### src/rtl/instr_decode_ctrl_if.sv
// Fetch handshake and data-memory strobe bus between the decode controller
// (master) and the instruction/data memory side (slave).
interface instr_decode_ctrl_if;
  logic       inst_valid;
  logic [7:0] inst_data;
  logic       inst_ready;
  logic [7:0] pc;
  logic       mem_read;
  logic       mem_write;
  logic       dmem_done;

  modport master (
    input  inst_valid, inst_data, dmem_done,
    output inst_ready, pc, mem_read, mem_write
  );

  modport slave (
    output inst_valid, inst_data, dmem_done,
    input  inst_ready, pc, mem_read, mem_write
  );
endinterface

### src/rtl/instr_decode_ctrl.sv
// Multi-cycle fetch/decode/control FSM for the 8-bit, 4-register datapath.
// IR[7:6]=op, [5:4]=rs, [3:2]=rt, [1:0]=rd/imm; ops add, lw, sw, j.
//
// state    | meaning
// ---------+-----------------------------------------------------------
// S_IDLE   | stopped at an instruction boundary, waiting for run
// S_FETCH  | inst_ready high, waiting for inst_valid
// S_DECODE | fields visible from IR, signext settles (1 cycle)
// S_EXEC   | ALU op, memory strobe until dmem_done, or jump resolution
// S_WB     | single reg_write cycle
// S_HALT   | jump-to-self or memory timeout; only Clear leaves
module instr_decode_ctrl #(
  parameter logic [7:0]  RESET_PC = 8'h00,
  parameter int unsigned MAX_WAIT = 15
) (
  input  logic                       Clk,
  input  logic                       Clear,
  input  logic                       run,
  instr_decode_ctrl_if.master        bus,
  output logic [1:0]                 rs,
  output logic [1:0]                 rt,
  output logic [1:0]                 rd,
  output logic [1:0]                 imm,
  output logic                       alu_src,
  output logic                       mem_to_reg,
  output logic                       reg_write,
  output logic [7:0]                 instr_count,
  output logic                       halted,
  output logic                       mem_err
);

  typedef enum logic [2:0] {
    S_IDLE,
    S_FETCH,
    S_DECODE,
    S_EXEC,
    S_WB,
    S_HALT
  } state_t;

  localparam logic [1:0] OP_ADD = 2'b00;
  localparam logic [1:0] OP_LW  = 2'b01;
  localparam logic [1:0] OP_SW  = 2'b10;
  localparam logic [1:0] OP_J   = 2'b11;

  // Timeout fires on the EXEC cycle that would bring the count to MAX_WAIT.
  localparam logic [7:0] WAIT_LAST = 8'(MAX_WAIT - 1);

  state_t     state;
  logic [7:0] ir;
  logic [7:0] pc_q;
  logic [7:0] wait_cnt;
  logic       inst_ready_q;
  logic       mem_read_q;
  logic       mem_write_q;

  logic [1:0] op;
  logic [7:0] jmp_target;
  logic [7:0] pc_prev;

  assign op         = ir[7:6];
  assign jmp_target = {pc_q[7:6], ir[5:0]};
  assign pc_prev    = pc_q - 8'd1;

  // Fields come straight from the IR register, so they change only on an
  // accepted fetch and are already valid in DECODE.
  assign rs  = ir[5:4];
  assign rt  = ir[3:2];
  assign rd  = ir[1:0];
  assign imm = ir[1:0];

  assign bus.inst_ready = inst_ready_q;
  assign bus.pc         = pc_q;
  assign bus.mem_read   = mem_read_q;
  assign bus.mem_write  = mem_write_q;

  always_ff @(posedge Clk) begin
    if (Clear) begin
      state        <= S_IDLE;
      ir           <= 8'h00;
      pc_q         <= RESET_PC;
      wait_cnt     <= 8'h00;
      inst_ready_q <= 1'b0;
      mem_read_q   <= 1'b0;
      mem_write_q  <= 1'b0;
      alu_src      <= 1'b0;
      mem_to_reg   <= 1'b0;
      reg_write    <= 1'b0;
      instr_count  <= 8'h00;
      halted       <= 1'b0;
      mem_err      <= 1'b0;
    end else begin
      case (state)
        S_IDLE: begin
          if (run) begin
            state        <= S_FETCH;
            inst_ready_q <= 1'b1;
          end
        end

        S_FETCH: begin
          if (bus.inst_valid) begin
            ir           <= bus.inst_data;
            pc_q         <= pc_q + 8'd1;
            inst_ready_q <= 1'b0;
            state        <= S_DECODE;
          end
        end

        S_DECODE: begin
          state       <= S_EXEC;
          wait_cnt    <= 8'h00;
          alu_src     <= (op == OP_LW) || (op == OP_SW);
          mem_read_q  <= (op == OP_LW);
          mem_write_q <= (op == OP_SW);
        end

        S_EXEC: begin
          case (op)
            OP_ADD: begin
              state      <= S_WB;
              reg_write  <= 1'b1;
              mem_to_reg <= 1'b0;
            end

            OP_LW, OP_SW: begin
              if (bus.dmem_done) begin
                mem_read_q  <= 1'b0;
                mem_write_q <= 1'b0;
                if (op == OP_LW) begin
                  state      <= S_WB;
                  reg_write  <= 1'b1;
                  mem_to_reg <= 1'b1;
                end else begin
                  instr_count  <= instr_count + 8'd1;
                  alu_src      <= 1'b0;
                  state        <= run ? S_FETCH : S_IDLE;
                  inst_ready_q <= run;
                end
              end else begin
                wait_cnt <= wait_cnt + 8'd1;
                if (wait_cnt == WAIT_LAST) begin
                  mem_read_q  <= 1'b0;
                  mem_write_q <= 1'b0;
                  mem_err     <= 1'b1;
                  halted      <= 1'b1;
                  state       <= S_HALT;
                end
              end
            end

            OP_J: begin
              instr_count <= instr_count + 8'd1;
              // pc already points past the jump, so pc-1 is the jump itself.
              if (jmp_target == pc_prev) begin
                halted <= 1'b1;
                state  <= S_HALT;
              end else begin
                pc_q         <= jmp_target;
                state        <= run ? S_FETCH : S_IDLE;
                inst_ready_q <= run;
              end
            end

            default: state <= S_HALT;
          endcase
        end

        S_WB: begin
          reg_write    <= 1'b0;
          mem_to_reg   <= 1'b0;
          alu_src      <= 1'b0;
          instr_count  <= instr_count + 8'd1;
          state        <= run ? S_FETCH : S_IDLE;
          inst_ready_q <= run;
        end

        S_HALT: begin
          halted       <= 1'b1;
          inst_ready_q <= 1'b0;
        end

        default: state <= S_IDLE;
      endcase
    end
  end

endmodule

### src/flat_wrapper.sv
// flat-port wrapper written by rule: the top's interface ports become plain ports
module instr_decode_ctrl_flat 
#(
  parameter logic [7:0]  RESET_PC = 8'h00,
  parameter int unsigned MAX_WAIT = 15
)
  (Clk, Clear, run, rs, rt, rd, imm, alu_src, mem_to_reg, reg_write, instr_count, halted, mem_err, bus_inst_valid, bus_inst_data, bus_dmem_done, bus_inst_ready, bus_pc, bus_mem_read, bus_mem_write);
  instr_decode_ctrl_if bus_i ();
  input  logic Clk;
  input  logic Clear;
  input  logic run;
  output logic [1:0] rs;
  output logic [1:0] rt;
  output logic [1:0] rd;
  output logic [1:0] imm;
  output logic alu_src;
  output logic mem_to_reg;
  output logic reg_write;
  output logic [7:0] instr_count;
  output logic halted;
  output logic mem_err;
  input wire logic [$bits(bus_i.inst_valid)-1:0] bus_inst_valid;
  input wire logic [$bits(bus_i.inst_data)-1:0] bus_inst_data;
  input wire logic [$bits(bus_i.dmem_done)-1:0] bus_dmem_done;
  output wire logic [$bits(bus_i.inst_ready)-1:0] bus_inst_ready;
  output wire logic [$bits(bus_i.pc)-1:0] bus_pc;
  output wire logic [$bits(bus_i.mem_read)-1:0] bus_mem_read;
  output wire logic [$bits(bus_i.mem_write)-1:0] bus_mem_write;
  assign bus_i.inst_valid = bus_inst_valid;
  assign bus_i.inst_data = bus_inst_data;
  assign bus_i.dmem_done = bus_dmem_done;
  assign bus_inst_ready = bus_i.inst_ready;
  assign bus_pc = bus_i.pc;
  assign bus_mem_read = bus_i.mem_read;
  assign bus_mem_write = bus_i.mem_write;
  instr_decode_ctrl #(.RESET_PC(RESET_PC), .MAX_WAIT(MAX_WAIT)) u_core (.Clk(Clk), .Clear(Clear), .run(run), .bus(bus_i), .rs(rs), .rt(rt), .rd(rd), .imm(imm), .alu_src(alu_src), .mem_to_reg(mem_to_reg), .reg_write(reg_write), .instr_count(instr_count), .halted(halted), .mem_err(mem_err));
endmodule
### config.mk
export PLATFORM = ihp-sg13g2
export DESIGN_NAME = instr_decode_ctrl_flat
export DESIGN_NICKNAME = d
export VERILOG_FILES = /design/src/rtl/instr_decode_ctrl_if.sv /design/src/rtl/instr_decode_ctrl.sv /design/src/flat_wrapper.sv
export SDC_FILE = /design/constraint.sdc
export NUM_CORES = 1
export LEC_CHECK = 0
export ABC_AREA = 1
export BUFFER_PORTS_ARGS = -buffer_cell sg13g2_buf_2
export CAP_MARGIN = 20
export CORE_MARGIN = 20
export CORE_UTILIZATION = 61
export CTS_BUF_LIST = sg13g2_buf_8 sg13g2_buf_16
export CTS_CLUSTER_DIAMETER = 30
export DETAILED_ROUTE_END_ITERATION = 12
export HOLD_SLACK_MARGIN = 0.03
export PLACE_DENSITY = 0.85
export SYNTH_ARGS = -nofsm -noshare
export SYNTH_HDL_FRONTEND = slang
export SYNTH_SLANG_ARGS = --single-unit
### constraint.sdc
create_clock -name Clk -period 1.75 [get_ports Clk]
set_input_delay 0.2625 -clock Clk [delete_from_list [all_inputs] [get_ports Clk]]
set_output_delay 0.2625 -clock Clk [all_outputs]
set_load 0.02 [all_outputs]
==> impl_metrics.toml, run 1 <==
[yosys]
yosys_register_bits = 43
ys_warn_count = 1
syn_area_mm2 = 0.00459
synth_cell_types = 29
syn_inst = 340
synth-seq-area-share_pct = 45.9
synth_area_per_cell_um2 = 13.5

[clocking]
hold_buffers = 0
clock_latency_ps = 170
ctsLongestPathBuffers = 2
cts.clk_slew.worst_paths_ps = 30
h-tree-depth = 3
cts_setup_buffers = 0
cts_resized = 0
cts_made_buffers = 9
cts_tree = "built"
cts-root-buf = "buf_8"
cts_num_sinks = 43

[drt]
post_drt_via_cell_ratio = 5.16
drc_errors = 0
firstDrtPassIters = 4
ant_nets = 0
wl_um = 8040
num_vias = 2251
first_iter_violations = 72
wire_per_inst_um = 18.4

[sta]
fanout_violations = 0
tightest_slew_ps = 226
rsz0062_at_grt = "false"
max_freq_ghz = 0.709
maxSlewViolCount = 0
relSlewSlack_pct = 91.0
fin_crit_sh_pct = 80.6
min_period_ps = 1410
hold_viol_final = 0
clock_skew_ps = 3.40
setup_viol = 0
fin_tns_setup_ps = 0

[worst_setup_path]
r2r-start = "u_core.state[1]$_SDFFE_PP0P_"
reg2reg_depth = 13
start_kind = "flop"
crit_path_start = "u_core.state[1]$_SDFFE_PP0P_"
end_kind = "flop"
crit_required_ps = 1810
cp_max_fo = 7
arrival_ps = 1470
worst-setup-path-type = "reg -> reg"

[hold_path]
min_path_type = "in -> reg"
min_path_cells = 2
hold_start = "Clear"

[power]
ir_drop_uv = 5760
p_per_area_mw_per_mm2 = 582
p_total_mw = 3.19
leakage_nw = 132

[floorplanning]
core_mm2 = 0.00719
nWellTaps = 0
row_count = 22
fp.dieW_um = 127
ioPinCount = 45
start_util_pct = 63.9
die-area_mm2 = 0.0161
die_y_um = 127

[grt]
antenna_found_initial = 0
grt_pass1_vias = 2351
grt_max_degree = 9
grt_pass1_wl_um = 13300
grt.total_usage_pct = 7.29
grt_overflow_total = 0

[layout]
seqCellArea_mm2 = 0.00211
multiInputGateArea_mm2 = 0.00209
fillers = 341
diodes = 0
final_nets = 446
syn2layout_area_growth_pct = 19.3
drive_above_1_share_pct = 17.0

[place]
io_buffers = 44
gp_congestion = 0.500
dpl.hpwl_um = 6390

[flow_run]
drv_cap = 0

[status]
outcome = "finished, final reports clean"
[cell usage after synthesis]
cell	n	share of area, %
tiehi	1	0.16
xnor2_1	8	2.5
buf_4	1	0.32
and3_1	2	0.55
buf_1	11	1.7
buf_2	2	0.40
a21oi_1	41	8.1
nor3_2	1	0.36
nand2_1	64	10
xor2_1	1	0.32
and2_1	1	0.20
nor2_2	8	1.9
inv_2	4	0.63
a22oi_1	2	0.47
nor2b_2	1	0.28
nand3_1	14	2.8
nand2b_1	7	1.4
dfrbpq_1	43	46
nor2b_1	12	2.4
o21ai_1	18	3.6
nor4_1	1	0.24
nand4_1	2	0.47
buf_8	1	0.51
nand2_2	5	1.2
inv_4	2	0.47
nor3_1	12	2.4
a221oi_1	2	0.63
inv_1	37	4.4
nor2_1	36	5.7
[worst max-delay path: stages (launching register included)]
cell	delay, ps
dfrbpq_1	200
inv_4	40
nor2_2	70
inv_2	40
nor2_2	110
buf_1	170
inv_1	100
nor2_1	120
nor2_2	80
buf_1	140
inv_4	70
nor2b_2	40
nor2_1	70
nor3_2	40
[per-layer routing]
layer	wire length (um)	GRT usage [%]	part of all wire, %
Metal3	3690	11.9	46
Metal4	123	0.0596	1.5
Metal2	4220	18.0	53
Metal5	0	0	0
[stage by stage]
stage          instance area, um2  utilization [%]  setup slack [ps]  std cells  hold slack [ps]
6_report                     5480             76.2               339        436              252
5_1_grt                      5480             76.2               213        436              243
4_1_cts                      5480             76.2               336        436              245
3_5_place_dp                 5240             72.9               351        422              278
3_3_place_gp                 5240             72.9               375        422              274
2_1_floorplan                4900                -               585        382              276
[where the power goes]
part / internal, mW / switching (mW)
Combinational: 0.334 / 0.562
Sequential: 1.56 / 0.0935
Clock: 0.386 / 0.259
[path summary, 6_finish.rpt]
path / end / slack [ps]
worst max-delay path: u_core.instr_count[1]$_SDFFE_PP0P_ / 340
worst min-delay path: u_core.instr_count[1]$_SDFFE_PP0P_ / 250
worst max register to register: u_core.instr_count[1]$_SDFFE_PP0P_ / 340
worst min register to register: u_core.bus.pc[7]$_SDFFE_PP0P_ / 280
[placed cells by master (no fill, tap or decap)]
cell type	count
buf_1	11
nor2_1	36
nor2b_2	1
xnor2_1	8
nand4_1	2
inv_2	4
and2_1	1
and3_1	2
dfrbpq_1	43
a221oi_1	2
nand2_1	64
nor4_1	1
nor3_1	12
nand2_2	5
inv_4	2
a22oi_1	2
a21oi_1	41
inv_1	42
nor3_2	1
tiehi	43
buf_8	9
xor2_1	1
nor2b_1	12
buf_2	44
nor2_2	8
nand3_1	14
o21ai_1	18
nand2b_1	7
[layout make-up]
cell class	count	area share, %
clock buffers	9	3.88
clock inverters	5	0.497
flip-flops and latches	43	38.5
repair buffers	55	8.74
tie cells	43	5.70
inverters	43	4.60
multi-input cells	238	38.1
[cell families (layout without fill, tap and decap cells)]
group | count (synthesis) | after routing | synth area share, %
AOI/OAI and AO/OA | 63 | 63 | 12.8
buffers and inverters | 58 | 112 | 8.46
other | 1 | 43 | 0.158
xor gates and xnor gates | 9 | 9 | 2.85
and+or+nand+nor | 166 | 166 | 29.9
DFF | 43 | 43 | 45.9
Power figures use the tool's default switching activity.
==> run 2: changes to the inputs <==
Settings changed: CORE_UTILIZATION 61 to 57, PLACE_DENSITY 0.85 to 0.8.
Clock period 1.75 ns to 1.3 ns, I/O delays scaled along.
==> impl_metrics.toml, run 2 (same netlist as run 1, synthesis figures left out) <==
[clocking]
hold_buffers = 0
ctsLongestPathBuffers = 2
h-tree-depth = 3
cts_made_buffers = 9
clock_latency_ps = 170
cts-root-buf = "buf_8"
cts_num_sinks = 43
cts.clk_slew.worst_paths_ps = 30
cts_tree = "built"

[layout]
syn2layout_area_growth_pct = 24.0
fillers = 395
drive_above_1_share_pct = 21.7
diodes = 0
final_nets = 467
final_common_cell = "nand2_1"
multiInputGateArea_mm2 = 0.00212
fin_area_mm2 = 0.00569
mostFrequentLayoutCells = "nand2_1, buf_2, tiehi, a21oi_1, inv_1"
finish.utilization_pct = 73.4
seqCellArea_mm2 = 0.00212

[worst_setup_path]
end_kind = "flop"
worst-setup-path-type = "reg -> reg"
arrival_ps = 1290
cp_max_fo = 6
crit_required_ps = 1360
start_kind = "flop"
reg2reg_depth = 10

[power]
ir_drop_uv = 5520
p_per_area_mw_per_mm2 = 773
leakage_nw = 155

[floorplanning]
die_y_um = 130
nWellTaps = 0
fp.dieW_um = 130
ioPinCount = 45
row_count = 23
die-area_mm2 = 0.0168
core_mm2 = 0.00776
start_util_pct = 59.1

[drt]
ant_nets = 0
wire_per_inst_um = 18.4
num_vias = 2357
first_iter_violations = 82
post_drt_via_cell_ratio = 5.16
drc_errors = 0
wl_um = 8420
firstDrtPassIters = 4

[sta]
maxSlewViolCount = 0
tightest_slew_ps = 189
fanout_violations = 0
min_period_ps = 1230
hold_viol_final = 0
setup_viol = 0
clock_skew_ps = 2.80
fin_crit_sh_pct = 94.5
max_freq_ghz = 0.814
relSlewSlack_pct = 92.5

[grt]
grt.total_usage_pct = 6.90
grt_pass1_wl_um = 13300
grt_max_degree = 9
grt_overflow_total = 0
antenna_found_initial = 0
grt_pass1_vias = 2362

[place]
io_buffers = 44
gp_congestion = 0.508
place_area_mm2 = 0.00532
dpl.hpwl_um = 6680

[status]
outcome = "finished, final reports clean"

[hold_path]
min_path_type = "in -> reg"
min_path_cells = 3

[flow_run]
drv_cap = 0
## run 2: cell count changes in the layout (fill, tap and decap cells not counted), sizes merged
cell | before | now
buf | 64 | 85
## run 2: cell type report
type	instances	share of cell area, %
flip-flops and latches	43	37.2
clock inverters	5	0.478
clock buffers	9	3.73
repair buffers	76	11.2
multi-input cells	238	37.3
tie cells	43	5.48
inverters	43	4.56
## run 2: path summary, 6_finish.rpt
kind | endpoint | start | slack [ps]
worst max-delay path | u_core.bus.pc[5]$_SDFFE_PP0P_ | u_core.bus.pc[0]$_SDFFE_PP0P_ | 70
worst min-delay path | u_core.ir[0]$_SDFFE_PP0P_ | bus_inst_data[0] | 180
worst max register to register | u_core.bus.pc[5]$_SDFFE_PP0P_ | u_core.bus.pc[0]$_SDFFE_PP0P_ | 70
worst min register to register | u_core.mem_err$_SDFFE_PP0P_ | u_core.mem_err$_SDFFE_PP0P_ | 280
## run 2: worst max-delay path, stage by stage (launching register included)
cell and delay, ps:
dfrbpq_2 210, xnor2_1 110, a21oi_1 100, nand2b_1 90
nor2_1 100, nand3_1 130, nand2_2 80, buf_2 100
nand3_1 80, nand2_1 70, nor2b_2 40
## run 2: stage by stage
step	power [mW]	setup slack (ps)	cells	TNS, ps	hold WS, ps
floorplan	3.11	135	382	0	276
CTS	4.35	21.3	449	0	176
global route	4.65	-25.6	457	-39.6	184
global placement	3.46	66.9	433	0	274
finish	4.40	71.4	457	0	185
detailed placement	3.47	15.3	433	0	277
## run 2: timing repair
action,CTS,global route
resized for setup,0,23
setup buffers,2,8
pin swaps,0,4
gates cloned,0,0
setup endpoints to repair,1,19
## run 2: routing by layer
layer	routed length, um	global-route usage [%]
Metal3	3740	11.2
Metal5	1	0
Metal2	4520	17.1
Metal4	166	0
## run 2: where the power goes
| part | switching [mW] | total [mW] | internal [mW] |
|---|---|---|---|
| clock network | 0.336 | 0.856 | 0.520 |
| logic | 0.818 | 1.32 | 0.506 |
| registers | 0.118 | 2.22 | 2.10 |
==> run 3: changes to the inputs <==
Settings changed: PLACE_DENSITY 0.8 to 0.91.
==> impl_metrics.toml, run 3 (same netlist as run 1, synthesis figures left out) <==
[grt]
antenna_found_initial = 0
grt_overflow_total = 0
grt.total_usage_pct = 7.35
grt_pass1_wl_um = 14200
grt_pass1_vias = 2425
grt_max_degree = 9

[floorplanning]
ioPinCount = 45
row_count = 23
core_mm2 = 0.00776
die_y_um = 130
nWellTaps = 0
die-area_mm2 = 0.0168
start_util_pct = 59.1
fp.dieW_um = 130

[sta]
maxSlewViolCount = 0
tightest_slew_ps = 203
fin_ws_ps = 57.1
clock_skew_ps = 4.61
setup_viol = 0
hold_viol_final = 0
fin_crit_sh_pct = 95.6
fin_tns_setup_ps = 0
max_freq_ghz = 0.805
fanout_violations = 0
min_period_ps = 1240
relSlewSlack_pct = 91.9

[worst_setup_path]
end_kind = "flop"
crit_path_start = "u_core.ir[7]$_SDFFE_PP0P_"
cp_max_fo = 8
crit_buf_inv = 3
r2r-start = "u_core.ir[7]$_SDFFE_PP0P_"
start_kind = "flop"
crit_required_ps = 1350
crit_chain = "inv_1 > nand2_1 > a21oi_1 > nand2_1 > nor2_2 > inv_2 > nand2_2 > nor2_2 > buf_2 > nand2_1 > a21oi_1"
path_delay_family = "simple AND/OR/NAND/NOR gates"
path_common_cell = "nand2_1"
cpPeakStageDelay_ps = 200
worst-setup-path-type = "reg -> reg"
arrival_ps = 1290
cpMaxStageDelayCell = "dfrbpq_2"

[flow_run]
drv_cap = 0

[clocking]
cts-root-buf = "buf_8"
hold_buffers = 0
h-tree-depth = 3
ctsLongestPathBuffers = 2
cts_num_sinks = 43
cts_made_buffers = 9
clock_latency_ps = 170
cts.clk_slew.worst_paths_ps = 30
cts_tree = "built"

[place]
dpl.hpwl_um = 6970
dpl_worst_slack_ps = -53.3
place_inst = 430
place_area_mm2 = 0.00531
io_buffers = 44
gp_congestion = 0.502

[layout]
syn2layout_area_growth_pct = 23.6
mostFrequentLayoutCells = "nand2_1, buf_2, tiehi, a21oi_1, inv_1"
final_common_cell = "nand2_1"
layoutNonFillerInstCount = 452
fin_area_mm2 = 0.00568
diodes = 0
drive_above_1_share_pct = 22.8
final_nets = 462

[drt]
dr_wl_metal4_um = 466
metal3_length_um = 3790
wire_per_inst_um = 19.7
drc_errors = 0
post_drt_via_cell_ratio = 5.40
ant_nets = 0
wl_metal2_um = 4630
first_iter_violations = 152
firstDrtPassIters = 4
num_vias = 2442
wl_um = 8890

[hold_path]
min_path_type = "in -> reg"
hold_start = "Clear"

[power]
p_total_mw = 4.44
ir_drop_uv = 9680
leakage_nw = 165
p_per_area_mw_per_mm2 = 783

[status]
outcome = "finished, final reports clean"
==> run 3: cell count changes in the layout (fill, tap and decap cells not counted) <==
cell / delta
nor2b_2: -1
buf_1: -7
nor2_1: -1
dfrbpq_2: +2
nor2_2: +1
dfrbpq_1: -2
buf_4: +2
nor2b_1: +1
==> run 3: final timing paths <==
| check | slack, ps | endpoint | depth (start not counted) |
|---|---|---|---|
| setup / recovery | 60 | u_core.instr_count[4]$_SDFFE_PP0P_ | 11 |
| setup reg to reg | 60 | u_core.instr_count[4]$_SDFFE_PP0P_ | 11 |
| hold reg to reg | 280 | u_core.mem_err$_SDFFE_PP0P_ | 2 |
| hold / removal | 160 | u_core.instr_count[1]$_SDFFE_PP0P_ | 2 |
==> run 3: through the flow <==
| stage | utilization [%] | hold slack (ps) |
|---|---|---|
| after CTS | 71.6 | 152 |
| after global placement | 68.3 | 274 |
| after detailed placement | 68.3 | 275 |
| after floorplan | - | 276 |
| final | 73.1 | 162 |
| after global routing | 73.1 | 144 |
==> run 3: where the power goes <==
group	switching [mW]	internal [mW]	total, mW
registers	0.130	2.11	2.24
logic	0.831	0.508	1.34
clock network	0.348	0.520	0.868
total	1.31	3.14	4.44
==> run 3: what timing repair did <==
action                                  CTS  global route
pin swaps                                 0             6
endpoints found under the setup margin    2            23
setup buffers                             1             7
endpoints found under the hold margin     0             0
gates resized for setup                   1            25
==> run 3: layout make-up <==
| class | instances | area, um2 |
|---|---|---|
| fillers | 352 | 2090 |
| repair buffers | 71 | 617 |
| clock inverters | 5 | 27.2 |
| tie cells | 43 | 312 |
| multi-input cells | 238 | 2120 |
| inverters | 43 | 259 |
| clock buffers | 9 | 212 |
| flip-flops and latches | 43 | 2120 |
==> run 3: per-layer routing <==
| layer | track usage (%) | share of wire (%) | vias to the layer above |
|---|---|---|---|
| Metal4 | 0 | 5.2 | 0 |
| Metal2 | 19.1 | 52 | 1062 |
| Metal1 | - | - | 1297 |
| Metal5 | 0 | 0 | - |
| Metal3 | 11.3 | 43 | 83 |
==> run 3: worst register-to-register path, delay by kind of cell (launching register included) <==
kind	cells	stage delay, ps
buf+inv	3	250
simple gates	6	500
compound gates	2	180
flops	1	200
